[src/rtl/temp_pkg.sv]
// Shared types and constants for the temperature period averager.
package temp_pkg;

    typedef logic [7:0] temp_code_t;

    typedef enum logic {
        SYNC  = 1'b0,
        ACCUM = 1'b1
    } avg_state_e;

    localparam temp_code_t SAT_CODE_DEF = 8'hFF;

endpackage

[src/rtl/temp_restart_det.sv]
// Detects a restart of the upstream ramp counter and presents the period sample
// (the counter value just before the restart).
module temp_restart_det
    import temp_pkg::*;
(
    input  logic       clk,
    input  logic       rst_n,
    input  logic       en,
    input  temp_code_t count_in,
    output logic       restart,
    output temp_code_t sample
);

    temp_code_t prev_cnt_r;

    // Previous counter value, tracked every cycle regardless of enable
    always_ff @(posedge clk or negedge rst_n) begin
        if (!rst_n) begin
            prev_cnt_r <= 8'd0;
        end else begin
            prev_cnt_r <= count_in;
        end
    end

    // A backwards step is a restart; a natural 255->0 wrap counts too
    assign restart = en && (count_in < prev_cnt_r);
    assign sample  = prev_cnt_r;

endmodule

[src/rtl/temp_period_avg.sv]
// Averages 2^AVG_LOG2 ramp-period samples into an 8-bit temperature code on a
// valid/ready handshake. Optional hot alarm with hysteresis under TEMP_ALARM_EN.
module temp_period_avg
    import temp_pkg::*;
#(
    parameter int unsigned AVG_LOG2 = 2,
    parameter temp_code_t  SAT_CODE = SAT_CODE_DEF
`ifdef TEMP_ALARM_EN
    ,
    parameter temp_code_t  ALARM_HI = 8'd200,
    parameter temp_code_t  ALARM_LO = 8'd180
`endif
) (
    input  logic       clk,
    input  logic       rst_n,
    input  logic       en,
    input  logic [7:0] count_in,
    output logic [7:0] temp_code,
    output logic       temp_valid,
    input  logic       temp_ready,
    output logic       sat_flag,
    output logic       overrun,
    input  logic       clr_flags
`ifdef TEMP_ALARM_EN
    ,
    output logic       alarm
`endif
);

    localparam int unsigned ACC_W = 8 + AVG_LOG2;
    localparam int unsigned N_W   = (AVG_LOG2 == 0) ? 1 : AVG_LOG2;
    localparam logic [N_W-1:0] N_LAST = N_W'((32'd1 << AVG_LOG2) - 32'd1);

    logic             restart_s;
    temp_code_t       sample_s;
    avg_state_e       state_r;
    avg_state_e       state_nxt_s;
    logic [ACC_W-1:0] acc_r;
    logic [ACC_W-1:0] acc_nxt_s;
    logic [ACC_W-1:0] sum_s;
    logic [N_W-1:0]   n_r;
    logic [N_W-1:0]   n_nxt_s;
    logic             load_s;
    temp_code_t       result_s;
    logic             sat_set_s;
    logic             ovr_set_s;
    temp_code_t       temp_code_r;
    logic             temp_valid_r;
    logic             sat_flag_r;
    logic             overrun_r;

    temp_restart_det u_restart_det (
        .clk      (clk),
        .rst_n    (rst_n),
        .en       (en),
        .count_in (count_in),
        .restart  (restart_s),
        .sample   (sample_s)
    );

    assign sum_s    = acc_r + ACC_W'(sample_s);
    assign result_s = temp_code_t'(sum_s >> AVG_LOG2);

    // Next-state and accumulator update; the last sample of a block loads the result
    always_comb begin
        state_nxt_s = state_r;
        acc_nxt_s   = acc_r;
        n_nxt_s     = n_r;
        load_s      = 1'b0;
        if (!en) begin
            state_nxt_s = SYNC;
            acc_nxt_s   = '0;
            n_nxt_s     = '0;
        end else begin
            case (state_r)
                SYNC: begin
                    // The first restart only aligns us; its partial period is dropped
                    if (restart_s) begin
                        state_nxt_s = ACCUM;
                        acc_nxt_s   = '0;
                        n_nxt_s     = '0;
                    end else begin
                        state_nxt_s = SYNC;
                    end
                end
                ACCUM: begin
                    if (restart_s) begin
                        if (n_r == N_LAST) begin
                            load_s    = 1'b1;
                            acc_nxt_s = '0;
                            n_nxt_s   = '0;
                        end else begin
                            acc_nxt_s = sum_s;
                            n_nxt_s   = n_r + N_W'(1);
                        end
                    end else begin
                        state_nxt_s = ACCUM;
                    end
                end
                default: begin
                    state_nxt_s = SYNC;
                    acc_nxt_s   = '0;
                    n_nxt_s     = '0;
                end
            endcase
        end
    end

    // FSM state and accumulator registers
    always_ff @(posedge clk or negedge rst_n) begin
        if (!rst_n) begin
            state_r <= SYNC;
            acc_r   <= '0;
            n_r     <= '0;
        end else begin
            state_r <= state_nxt_s;
            acc_r   <= acc_nxt_s;
            n_r     <= n_nxt_s;
        end
    end

    // Result register and valid/ready handshake; a new result always loads
    always_ff @(posedge clk or negedge rst_n) begin
        if (!rst_n) begin
            temp_code_r  <= 8'd0;
            temp_valid_r <= 1'b0;
        end else if (load_s) begin
            temp_code_r  <= result_s;
            temp_valid_r <= 1'b1;
        end else if (temp_valid_r && temp_ready) begin
            temp_valid_r <= 1'b0;
        end else begin
            temp_valid_r <= temp_valid_r;
        end
    end

    assign sat_set_s = restart_s && (sample_s == SAT_CODE);
    assign ovr_set_s = load_s && temp_valid_r && !temp_ready;

    // Sticky status flags; a set in the same cycle as a clear wins
    always_ff @(posedge clk or negedge rst_n) begin
        if (!rst_n) begin
            sat_flag_r <= 1'b0;
            overrun_r  <= 1'b0;
        end else begin
            if (sat_set_s) begin
                sat_flag_r <= 1'b1;
            end else if (clr_flags) begin
                sat_flag_r <= 1'b0;
            end else begin
                sat_flag_r <= sat_flag_r;
            end
            if (ovr_set_s) begin
                overrun_r <= 1'b1;
            end else if (clr_flags) begin
                overrun_r <= 1'b0;
            end else begin
                overrun_r <= overrun_r;
            end
        end
    end

`ifdef TEMP_ALARM_EN
    logic alarm_r;

    // Hot alarm with hysteresis: short period means hot
    always_ff @(posedge clk or negedge rst_n) begin
        if (!rst_n) begin
            alarm_r <= 1'b0;
        end else if (load_s && (result_s < ALARM_LO)) begin
            alarm_r <= 1'b1;
        end else if (load_s && (result_s > ALARM_HI)) begin
            alarm_r <= 1'b0;
        end else begin
            alarm_r <= alarm_r;
        end
    end

    assign alarm = alarm_r;
`endif

    assign temp_code  = temp_code_r;
    assign temp_valid = temp_valid_r;
    assign sat_flag   = sat_flag_r;
    assign overrun    = overrun_r;

endmodule

[config.mk]
export PLATFORM = asap7
export DESIGN_NAME = temp_period_avg
export DESIGN_NICKNAME = d
export VERILOG_FILES = /design/src/rtl/temp_pkg.sv /design/src/rtl/temp_restart_det.sv /design/src/rtl/temp_period_avg.sv
export SDC_FILE = /design/constraint.sdc
export NUM_CORES = 1
export LEC_CHECK = 0
export CORE_MARGIN = 2.5
export CORE_UTILIZATION = 62
export CORNER = WC
export CTS_BUF_LIST = BUFx8_ASAP7_75t_R BUFx16f_ASAP7_75t_R
export DETAILED_ROUTE_END_ITERATION = 8
export DONT_BUFFER_PORTS = 1
export MAX_ROUTING_LAYER = M5
export PLACE_DENSITY = 0.8
export SETUP_SLACK_MARGIN = 30.0
export SYNTH_ARGS = -nofsm -noshare
export SYNTH_HDL_FRONTEND = slang
export SYNTH_SLANG_ARGS = --single-unit
[constraint.sdc]
# times in ps, capacitances in fF
create_clock -name clk -period 810 [get_ports clk]
set_clock_uncertainty 15 [all_clocks]
set_input_delay 121.5 -clock clk [delete_from_list [all_inputs] [get_ports clk]]
set_output_delay 121.5 -clock clk [all_outputs]
set_load 2 [all_outputs]
==> results of run 1 <==
[layout make-up]
class	instances	area, um2	area share
Multi-Input combinational cell	115	13.6	0.446
Tie cell	32	1.40	0.0457
Tap cell	46	1.34	0.0438
Inverter	20	0.875	0.0286
Sequential cell	32	12.1	0.396
Clock buffer	7	1.22	0.0400
[state kept, by name, indices dropped and copies added, names as in the netlist]
signal,cells
acc_r,10
n_r,2
overrun,1
sat_flag,1
state_r,1
temp_code,8
temp_valid,1
u_restart_det.sample,8
[layout by cell type, fill, tap and decap left out, drive strengths merged]
cell type  Yosys  layout
TIEHI          1      32
AOI21          3       3
NOR3           1       1
OAI22          5       5
XOR2           9       9
DFFASRHQN     32      32
NOR2           5       5
OA31           1       1
AO221          2       2
AO22           1       1
AO21          12      12
OA21           9       9
BUF            7       7
OR2            8       8
AND3           1       1
AO31           1       1
AND2          10      10
OR3            5       5
INV           20      20
XNOR2         11      11
NAND2          7       7
MAJ            7       7
OR4            4       4
AO32           1       1
OA211          2       2
OAI21          6       6
OA22           2       2
OR5            2       2
[per-layer routing]
| metal | vias up | wire [um] | GRT usage |
|---|---|---|---|
| M3 | 93 | 217 | 0.0795 |
| M6 | 0 | 0 | - |
| M1 | 612 | - | - |
| M5 | 0 | 14 | 0.0132 |
| M4 | 12 | 64 | 0.0315 |
| M2 | 942 | 166 | 0.0901 |
| M7 | - | 0 | - |
[cell families (layout without fill, tap and decap cells)]
logic type / Yosys count / count (layout) / synth area share
AOI/OAI and AO/OA: 45 / 45 / 0.193
xor gates and xnor gates: 20 / 20 / 0.119
adders and majority gates: 7 / 7 / 0.0335
buffers and inverters: 27 / 27 / 0.0575
DFF: 32 / 32 / 0.443
other: 1 / 32 / 0.00160
and+or+nand+nor: 43 / 43 / 0.153
[worst paths after layout]
| kind | to | cells after the start | slack (ps) |
|---|---|---|---|
| worst max-delay path | acc_r[2] | 6 | 263 |
| worst min register to register | sat_flag | 1 | 68 |
| worst min-delay path | temp_code[7] | 0 | 8 |
| worst max register to register | acc_r[2] | 6 | 263 |
| min in group clk | u_restart_det.sample[2] | 0 | 15 |
| max in group asynchronous | temp_code[6] | 0 | 757 |
[critical path, stage by stage (launching register included)]
cell,delay (ps)
DFFASRHQNx1,130
XOR2x1,55
OA211x2,61
OA211x2,64
OR3x1,98
OA21x2,64
OAI22x1,20
[where the power goes]
| group | internal, W | switching, W | leakage (nW) |
|---|---|---|---|
| clock | 0.0000228 | 0.0000120 | 23.1 |
| sequential | 0.0000297 | 0.00000388 | 69.8 |
| combinational | 0.0000118 | 0.00000952 | 195 |
| total | 0.0000643 | 0.0000254 | 288 |
[stage by stage]
stage	total power [W]	utilization
6_report	0.0000900	0.748
5_1_grt	0.0000934	0.748
4_1_cts	0.0000905	0.748
3_5_place_dp	0.0000556	0.718
3_3_place_gp	0.0000551	0.718
2_1_floorplan	0.0000543	-
==> metrics.txt, run 1 <==
Yosys top cell by area DFFASRHQNx1; P&R area growth vs syn 11.8%; Slew @ Worst Pin about 160 ps; Achievable Freq 1.83 GHz; Hold Slack about 7.6 ps; sequential element share of the synthesized area 0.443; max cap viols 0; clk root buf BUFx8; critical path data arrival time ~560 ps; RSZ-0062 raised after global routing false; power per cell area slightly below 3000 mW/mm2; Die Wd approximately 12 um; Syn. warnings 1; Layout Nets between 200 and 250; average vias per placed instance roughly 6.6; Layout Cells excl Fill ~250; CTS buffer count 5; Clock Sinks 32; Max Slew Vio Count 0; number of global-route vias before repair approximately 1500; setup ws final 263 ps; Die Span Y between 10 and 15 um; Place WS roughly 270 ps; Synth top cells by count 32 x DFFASRHQNx1, 20 x INVx1, 11 x AO21x1; HPWL after DPL 365 um; Crit path required time between 800 and 900 ps; WL per Instance ~1.8 um; asr flop ratio synth 1.00; DR pass1 iterations 2; Crit Path Class reg -> reg; first-pass GRT wire length 755 um; # IOs 24; most frequent cell after synthesis DFFASRHQNx1; floorplan core area 40.9 um2; drt drc 0; fin crit share 0.675; count of final hold-check violations 0; Peak VDD IR 1.23 mV; Die ar. 136 um2; CTS tree built; Seq cells post-synth 32; largest net degree at the start of global routing 33; Port Buffers 0; H-tree depth 2; Lkg Pwr 288 nW; FF-to-FF Start u_restart_det.sample[6]; Iter 0 DRT Violations 65; post-route ant nets 0; ANT cells 0; Post-Route WL around 460 um; min Tclk post-route around 550 ps; gate count of the mapped netlist around 180; Resize count post-CTS 0; Initial Util 0.670; worst skew pair latency between 60 and 70 ps; Layout fillers 204; Placed Cells around 250; synth top area cells DFFASRHQNx1 44%, XNOR2x2 5.3%, XOR2x2 4.7%, AO21x1 3.5%, MAJx2 3.4%; main flop type after synthesis DFFASRHQNx1; Worst Setup SP u_restart_det.sample[6]; area share of the leading cell type in the synthesized netlist 0.443; CTS Buffer Depth 2; fraction of layout cells with a size suffix above 1 0.340; Startpoint Class flip-flop; # Post-CTS Setup Buffers 0; placer's final routability congestion estimate ~0.55; Netlist cell types 38; row count 23; CP max FO 10; Final TNS setup 0 ps; total placed instance area between 20 and 30 um2; GR Util All Layers 0.0567; vias around 1700; Setup-failing EPs final 0; grt total ovfl 0; CTS clock-pin slew for the worst setup and hold paths about 20 ps; Max-slew headroom 0.493; Worst setup EP type flip-flop; Hold/Removal Path Class in -> async; final instance area just over 30 um2; status complete, no violations; synthesized cell area around 27 um2; # hold bufs at CTS 0; Syn Area/Cell between 0.15 and 0.2 um2
(Power assumes the default switching activity.)
==> run 2: changes to the inputs <==
clock period = 510 ps   (was 810 ps; I/O delays follow)
==> run 2 against run 1 <==
Die area unchanged; non-clock buffer count increased by 42; worst hold slack worse by 0.78 ps; flip-flop and latch count did not move; via count grew 13%; fmax grew 12%; critical path depth rose by 2; sequential share of layout area decreased by 4.0 points; largest cell class unchanged.
==> metrics.txt, run 2 (synthesis results as in run 1) <==
status complete, no violations; Worst setup EP type flip-flop; max reg flops 10 (unchanged); CP max FO 3 (-7); Die ar. 136 um2 (unchanged); post-route ant nets 0 (unchanged); number of global-route vias before repair 1801 (+17%); Setup-failing EPs final 0 (unchanged); Sw Ratio 0.296 (+0.0137); Largest Register acc_r; Iter 0 DRT Violations 34 (-48%); fin crit share 0.960 (+0.284); Post-Route WL 542 um (+17%); drt drc 0 (unchanged); Layout Nets 262 (+20%); DR top layer M5; fraction of layout cells with a size suffix above 1 0.456 (+0.116); Pwr Total 0.000146 W (+62%); CTS clock-pin slew for the worst setup and hold paths 20 ps (about the same); H-tree depth 2 (unchanged); CTS tree built; average vias per placed instance 6.35 (-3.5%); CTS buffer count 5 (unchanged); number of cells on the worst reg-to-reg path 8 (+2); Clock Sinks 32 (unchanged); power per cell area 4290 mW/mm2 (+46%); WL per Instance 1.83 um (-0.12%); max cap viols 0 (unchanged); Critical Path Most Common Cell BUFx2; Crit Path Class reg -> reg; Final TNS setup 0 ps (unchanged); vias 1881 (+13%); Place WS 8.16 ps (-258 ps); Slew @ Worst Pin 208 ps (+45.4 ps); combinational group share of total power 0.301 (+0.062); crit-path cells BUFx2 > BUFx2 > MAJx2 > AO21x1 > OR3x1 > AND2x4 > XOR2x2 > OA21x2; Max-slew headroom 0.351 (-0.142); min Tclk post-route 489 ps (-57.7 ps); sequential fraction of design power 0.353 (-0.021); Hold/Removal Path Class in -> reg; grt total ovfl 0 (unchanged); count of final hold-check violations 0 (unchanged); critical path data arrival time 510 ps (-52 ps); Max Slew Vio Count 0 (unchanged); Internal 0.000103 W (+60%); # IOs 24 (unchanged); Die Span Y 11.6 um (unchanged); Achievable Freq 2.04 GHz (+12%); setup ws final 20.6 ps (-242 ps); DR pass1 iterations 3 (+1); NetSw 0.0000432 W (+70%); P&R area growth vs syn 24.3%; critical path's slowest cell DFFASRHQNx1; GR Util All Layers 0.0636 (+0.00690); Lkg Pwr 341 nW (+18%); floorplan core area 40.9 um2 (unchanged); Crit path required time 531 ps (-294 ps); placer's final routability congestion estimate 0.551 (-0.40%); WL M2 168 um (+1.2%); Peak VDD IR 2.14 mV (+74%); Worst path max stage delay 107 ps (-23 ps); Die Wd 11.6 um (unchanged); row count 23 (unchanged); first-pass GRT wire length 865 um (+15%); ANT cells 0 (unchanged); largest net degree at the start of global routing 33 (unchanged); Port Buffers 0 (unchanged); Multi-input gate area 14.0 um2 (+2.3%); HPWL after DPL 394 um (+8.0%); hold path depth 2; register area 12.1 um2 (unchanged); clock power share 0.347 (-0.040); RSZ-0062 raised after global routing true; CTS Buffer Depth 2 (unchanged); clk root buf BUFx8; most frequent cells in the layout 38 x BUFx2, 32 x DFFASRHQNx1, 32 x TIEHIx1; Startpoint Class flip-flop; most common cell after layout, fill and taps aside BUFx2; worst skew pair latency 66 ps (about the same); M4 WL 67 um (+4.7%); Layout fillers 154 (-25%); routed length on M3 286 um (+32%); Final Core Density 0.833 (+0.0841); Initial Util 0.670 (unchanged)
-- run 2: worst max-delay path, delay by kind of cell, from the launching register on --
kind / cells / cell delay (ps)
compound gates: 2 / 74
xor+xnor: 1 / 48
fa+ha+maj: 1 / 47
buf+inv: 2 / 78
flops: 1 / 107
simple gates: 2 / 91
-- run 2: final cells by class --
| class | count | share of cell area |
|---|---|---|
| multi-input combinational | 116 | 0.410 |
| sequential | 32 | 0.356 |
| timing repair buffer | 42 | 0.0942 |
| tie | 32 | 0.0411 |
| tap | 46 | 0.0394 |
| clock buffer | 6 | 0.0308 |
| inverter | 20 | 0.0257 |
| clock inverter | 2 | 0.00257 |
-- run 2: per-stage QoR --
step	std cells	hold slack (ps)	instance area, um2
finish	296	6.81	34.1
global route	296	5.83	34.1
CTS	292	5.87	33.6
detailed placement	259	34.7	30.4
global placement	259	34.5	30.4
floorplan	206	33.3	28.8
-- run 2: power groups by stage --
stage	sequential, W	clock [W]	combinational [W]
after floorplan	0.0000527	0	0.0000335
after global placement	0.0000523	0	0.0000375
after global routing	0.0000519	0.0000532	0.0000459
after CTS	0.0000516	0.0000511	0.0000425
final	0.0000515	0.0000506	0.0000439
after detailed placement	0.0000524	0	0.0000380
-- run 2: worst paths after layout --
check	slack [ps]	start	end
setup / recovery	21	u_restart_det.sample[3]	temp_code[6]
hold / removal	7	clr_flags	sat_flag
max in group asynchronous	402	rst_n	u_restart_det.sample[6]
hold reg to reg	69	sat_flag	sat_flag
setup reg to reg	21	u_restart_det.sample[3]	temp_code[6]
min in group asynchronous	38	rst_n	temp_code[6]
-- run 2: layer usage --
layer	up-vias	global-route usage
M2	1047	0.0878
M4	13	0.0253
M6	0	-
M3	122	0.107
M1	699	-
M5	0	0.0159
M7	-	-
-- run 2: repair_timing --
item                                    in CTS  in global routing
cloned                                       1                  0
endpoints found under the setup margin      15                 18
setup buffers                                6                  4
pin swaps                                    5                 10
hold endpoints to repair                    41                  0
gates resized for setup                      7                  4
hold buffers                                18                  0
==> run 3: changes to the inputs <==
CELL_PAD_IN_SITES_DETAIL_PLACEMENT = 0   (was unset)
CELL_PAD_IN_SITES_GLOBAL_PLACEMENT = 1   (was unset)
CORE_UTILIZATION = 51   (was 62)
PLACE_DENSITY = unset   (was 0.8)
PLACE_DENSITY_LB_ADDON = 0.1   (was unset)
==> run 3 against run 2 <==
Die area up 12%; global-route usage decreased by 0.84 points; first-iteration DRC count is the same; critical path depth decreased by 1; fmax increased by 0.11%; via count shrank 3.9%; cell count up 2.0%.
==> metrics.txt, run 3 (synthesis results as in run 1) <==
Layout fillers 259 (+68%); worst skew pair latency 66 ps (about the same); most common cell after layout, fill and taps aside BUFx2; first-pass GRT wire length 824 um (-4.7%); CTS Buffer Depth 2 (unchanged); Pwr Total 0.000151 W (+3.1%); ANT cells 0 (unchanged); CTS buffer count 5 (unchanged); Post-Route WL 507 um (-6.5%); clk root buf BUFx8; # IOs 24 (unchanged); CP max FO 4 (+1); combinational group share of total power 0.290 (-0.011); Internal 0.000107 W (+4.6%); floorplan core area 51.2 um2 (+25%); critical path data arrival time 510 ps (about the same); grt total ovfl 0 (unchanged); status complete, no violations; Setup-failing EPs final 0 (unchanged); Layout Cells excl Fill 302 (+2.0%); Achievable Freq 2.05 GHz (+0.11%); drt drc 0 (unchanged); Placed Cells 266 (+2.7%); H-tree depth 2 (unchanged); Startpoint Class flip-flop; average vias per placed instance 5.98 (-5.8%); largest net degree at the start of global routing 33 (unchanged); number of global-route vias before repair 1678 (-6.8%); Hold/Removal Path Class in -> reg; final instance area 34.3 um2 (+0.77%); Sw Ratio 0.286 (-0.0101); Port Buffers 0 (unchanged); fin crit share 0.959 (-0.00101); Clock Sinks 32 (unchanged); sequential fraction of design power 0.342 (-0.011); post-route ant nets 0 (unchanged); power per cell area 4390 mW/mm2 (+2.3%); min Tclk post-route 489 ps (-0.516 ps); NetSw 0.0000430 W (-0.40%); fraction of layout cells with a size suffix above 1 0.460 (+0.00400); hold wc startpoint clr_flags; Iter 0 DRT Violations 34 (unchanged); Die Span Y 12.3 um (+5.9%); Largest Register acc_r; Final Core Density 0.671 (-0.162); most frequent cells in the layout 39 x BUFx2, 32 x DFFASRHQNx1, 32 x TIEHIx1; CTS tree built; total placed instance area 30.7 um2 (+0.81%); max cap viols 0 (unchanged); Die Wd 12.3 um (+5.9%); HPWL after DPL 385 um (-2.3%); placer's final routability congestion estimate 0.539 (-2.2%); DR pass1 iterations 3 (unchanged); WL per Instance 1.68 um (-8.3%); Layout Nets 263 (+0.38%); Final TNS setup 0 ps (unchanged); CTS clock-pin slew for the worst setup and hold paths 20 ps (about the same); clock power share 0.367 (+0.020); P&R area growth vs syn 25.3%; Max-slew headroom 0.333 (-0.0178); max reg flops 10 (unchanged); Crit path required time 531 ps (about the same); Initial Util 0.535 (-0.134); Crit Path Class reg -> reg; vias 1807 (-3.9%); GR Util All Layers 0.0552 (-0.00843); Peak VDD IR 1.41 mV (-34%); Max Slew Vio Count 0 (unchanged); Slew @ Worst Pin 214 ps (+5.70 ps); FF-to-FF Start u_restart_det.sample[3]; count of final hold-check violations 0 (unchanged); Worst setup EP type flip-flop; Worst Setup SP u_restart_det.sample[3]; Die ar. 152 um2 (+12%); row count 26 (+13%); RSZ-0062 raised after global routing true; Lkg Pwr 341 nW (about the same)
==> run 3: changes by cell type in the layout (fill, tap and decap cells not counted) <==
cell | before | now
INVx1 | 22 | 20
AND2x2 | 8 | 9
AND2x4 | 2 | 1
AO21x1 | 10 | 11
AO21x2 | 2 | 1
BUFx2 | 38 | 39
BUFx8 | 6 | 7
==> run 3: power by group through the flow <==
| stage | Sequential, W | Clock, W | Combinational, W |
|---|---|---|---|
| 6_report | 0.0000516 | 0.0000553 | 0.0000437 |
| 5_1_grt | 0.0000519 | 0.0000581 | 0.0000462 |
| 4_1_cts | 0.0000516 | 0.0000560 | 0.0000433 |
| 3_5_place_dp | 0.0000524 | 0 | 0.0000383 |
| 3_3_place_gp | 0.0000523 | 0 | 0.0000379 |
| 2_1_floorplan | 0.0000527 | 0 | 0.0000335 |
==> run 3: layer usage <==
layer  wire length [um]  track usage  share of wire  vias up
M7                    0            -              0        -
M6                    0            -              0        0
M5                   13       0.0102          0.026        0
M4                   56       0.0234           0.11       13
M3                  240       0.0823           0.47       86
M2                  195       0.0907           0.38     1007
M1                    -            -              -      701
==> run 3: worst paths after layout <==
| kind | end | slack, ps | cells past startpoint |
|---|---|---|---|
| max | temp_code[6] | 21 | 7 |
| max reg2reg | temp_code[6] | 21 | 7 |
| min in group asynchronous | temp_valid | 37 | 1 |
| min | sat_flag | 6 | 2 |
| min reg2reg | sat_flag | 67 | 1 |
| max in group asynchronous | u_restart_det.sample[0] | 401 | 1 |
==> run 3: through the flow <==
| stage | hold WS (ps) | setup WS (ps) |
|---|---|---|
| after floorplan | 33.3 | 5.28 |
| after global placement | 34.7 | 16.8 |
| after detailed placement | 34.8 | 11.6 |
| after CTS | 5.56 | 23.4 |
| after global routing | 4.56 | 12.2 |
| final | 6.26 | 21.1 |
==> run 3: cell type report <==
| cell class | instances | area, um2 | share of cell area |
|---|---|---|---|
| tie cells | 32 | 1.40 | 0.0408 |
| clock buffers | 7 | 1.22 | 0.0357 |
| multi-input cells | 116 | 13.9 | 0.405 |
| inverters | 20 | 0.875 | 0.0255 |
| well taps | 52 | 1.52 | 0.0442 |
| repair buffers | 43 | 3.28 | 0.0956 |
| flip-flops and latches | 32 | 12.1 | 0.353 |
==> run 3: worst max-delay path, cell delays in order, from the launching register on <==
cell and delay [ps]:
DFFASRHQNx1 102, XNOR2x2 65, OR4x1 60, AO21x1 48, OR3x1 51, AND2x2 38, XOR2x2 50, OA21x2 30
==> run 3: what timing repair did <==
item                                   CTS  global route
pin swaps                                4            11
gates cloned                             1             0
setup buffers                            7             3
setup endpoints to repair               15            15
hold buffers                            18             0
gates resized for setup                  9             0
endpoints found under the hold margin   41             0
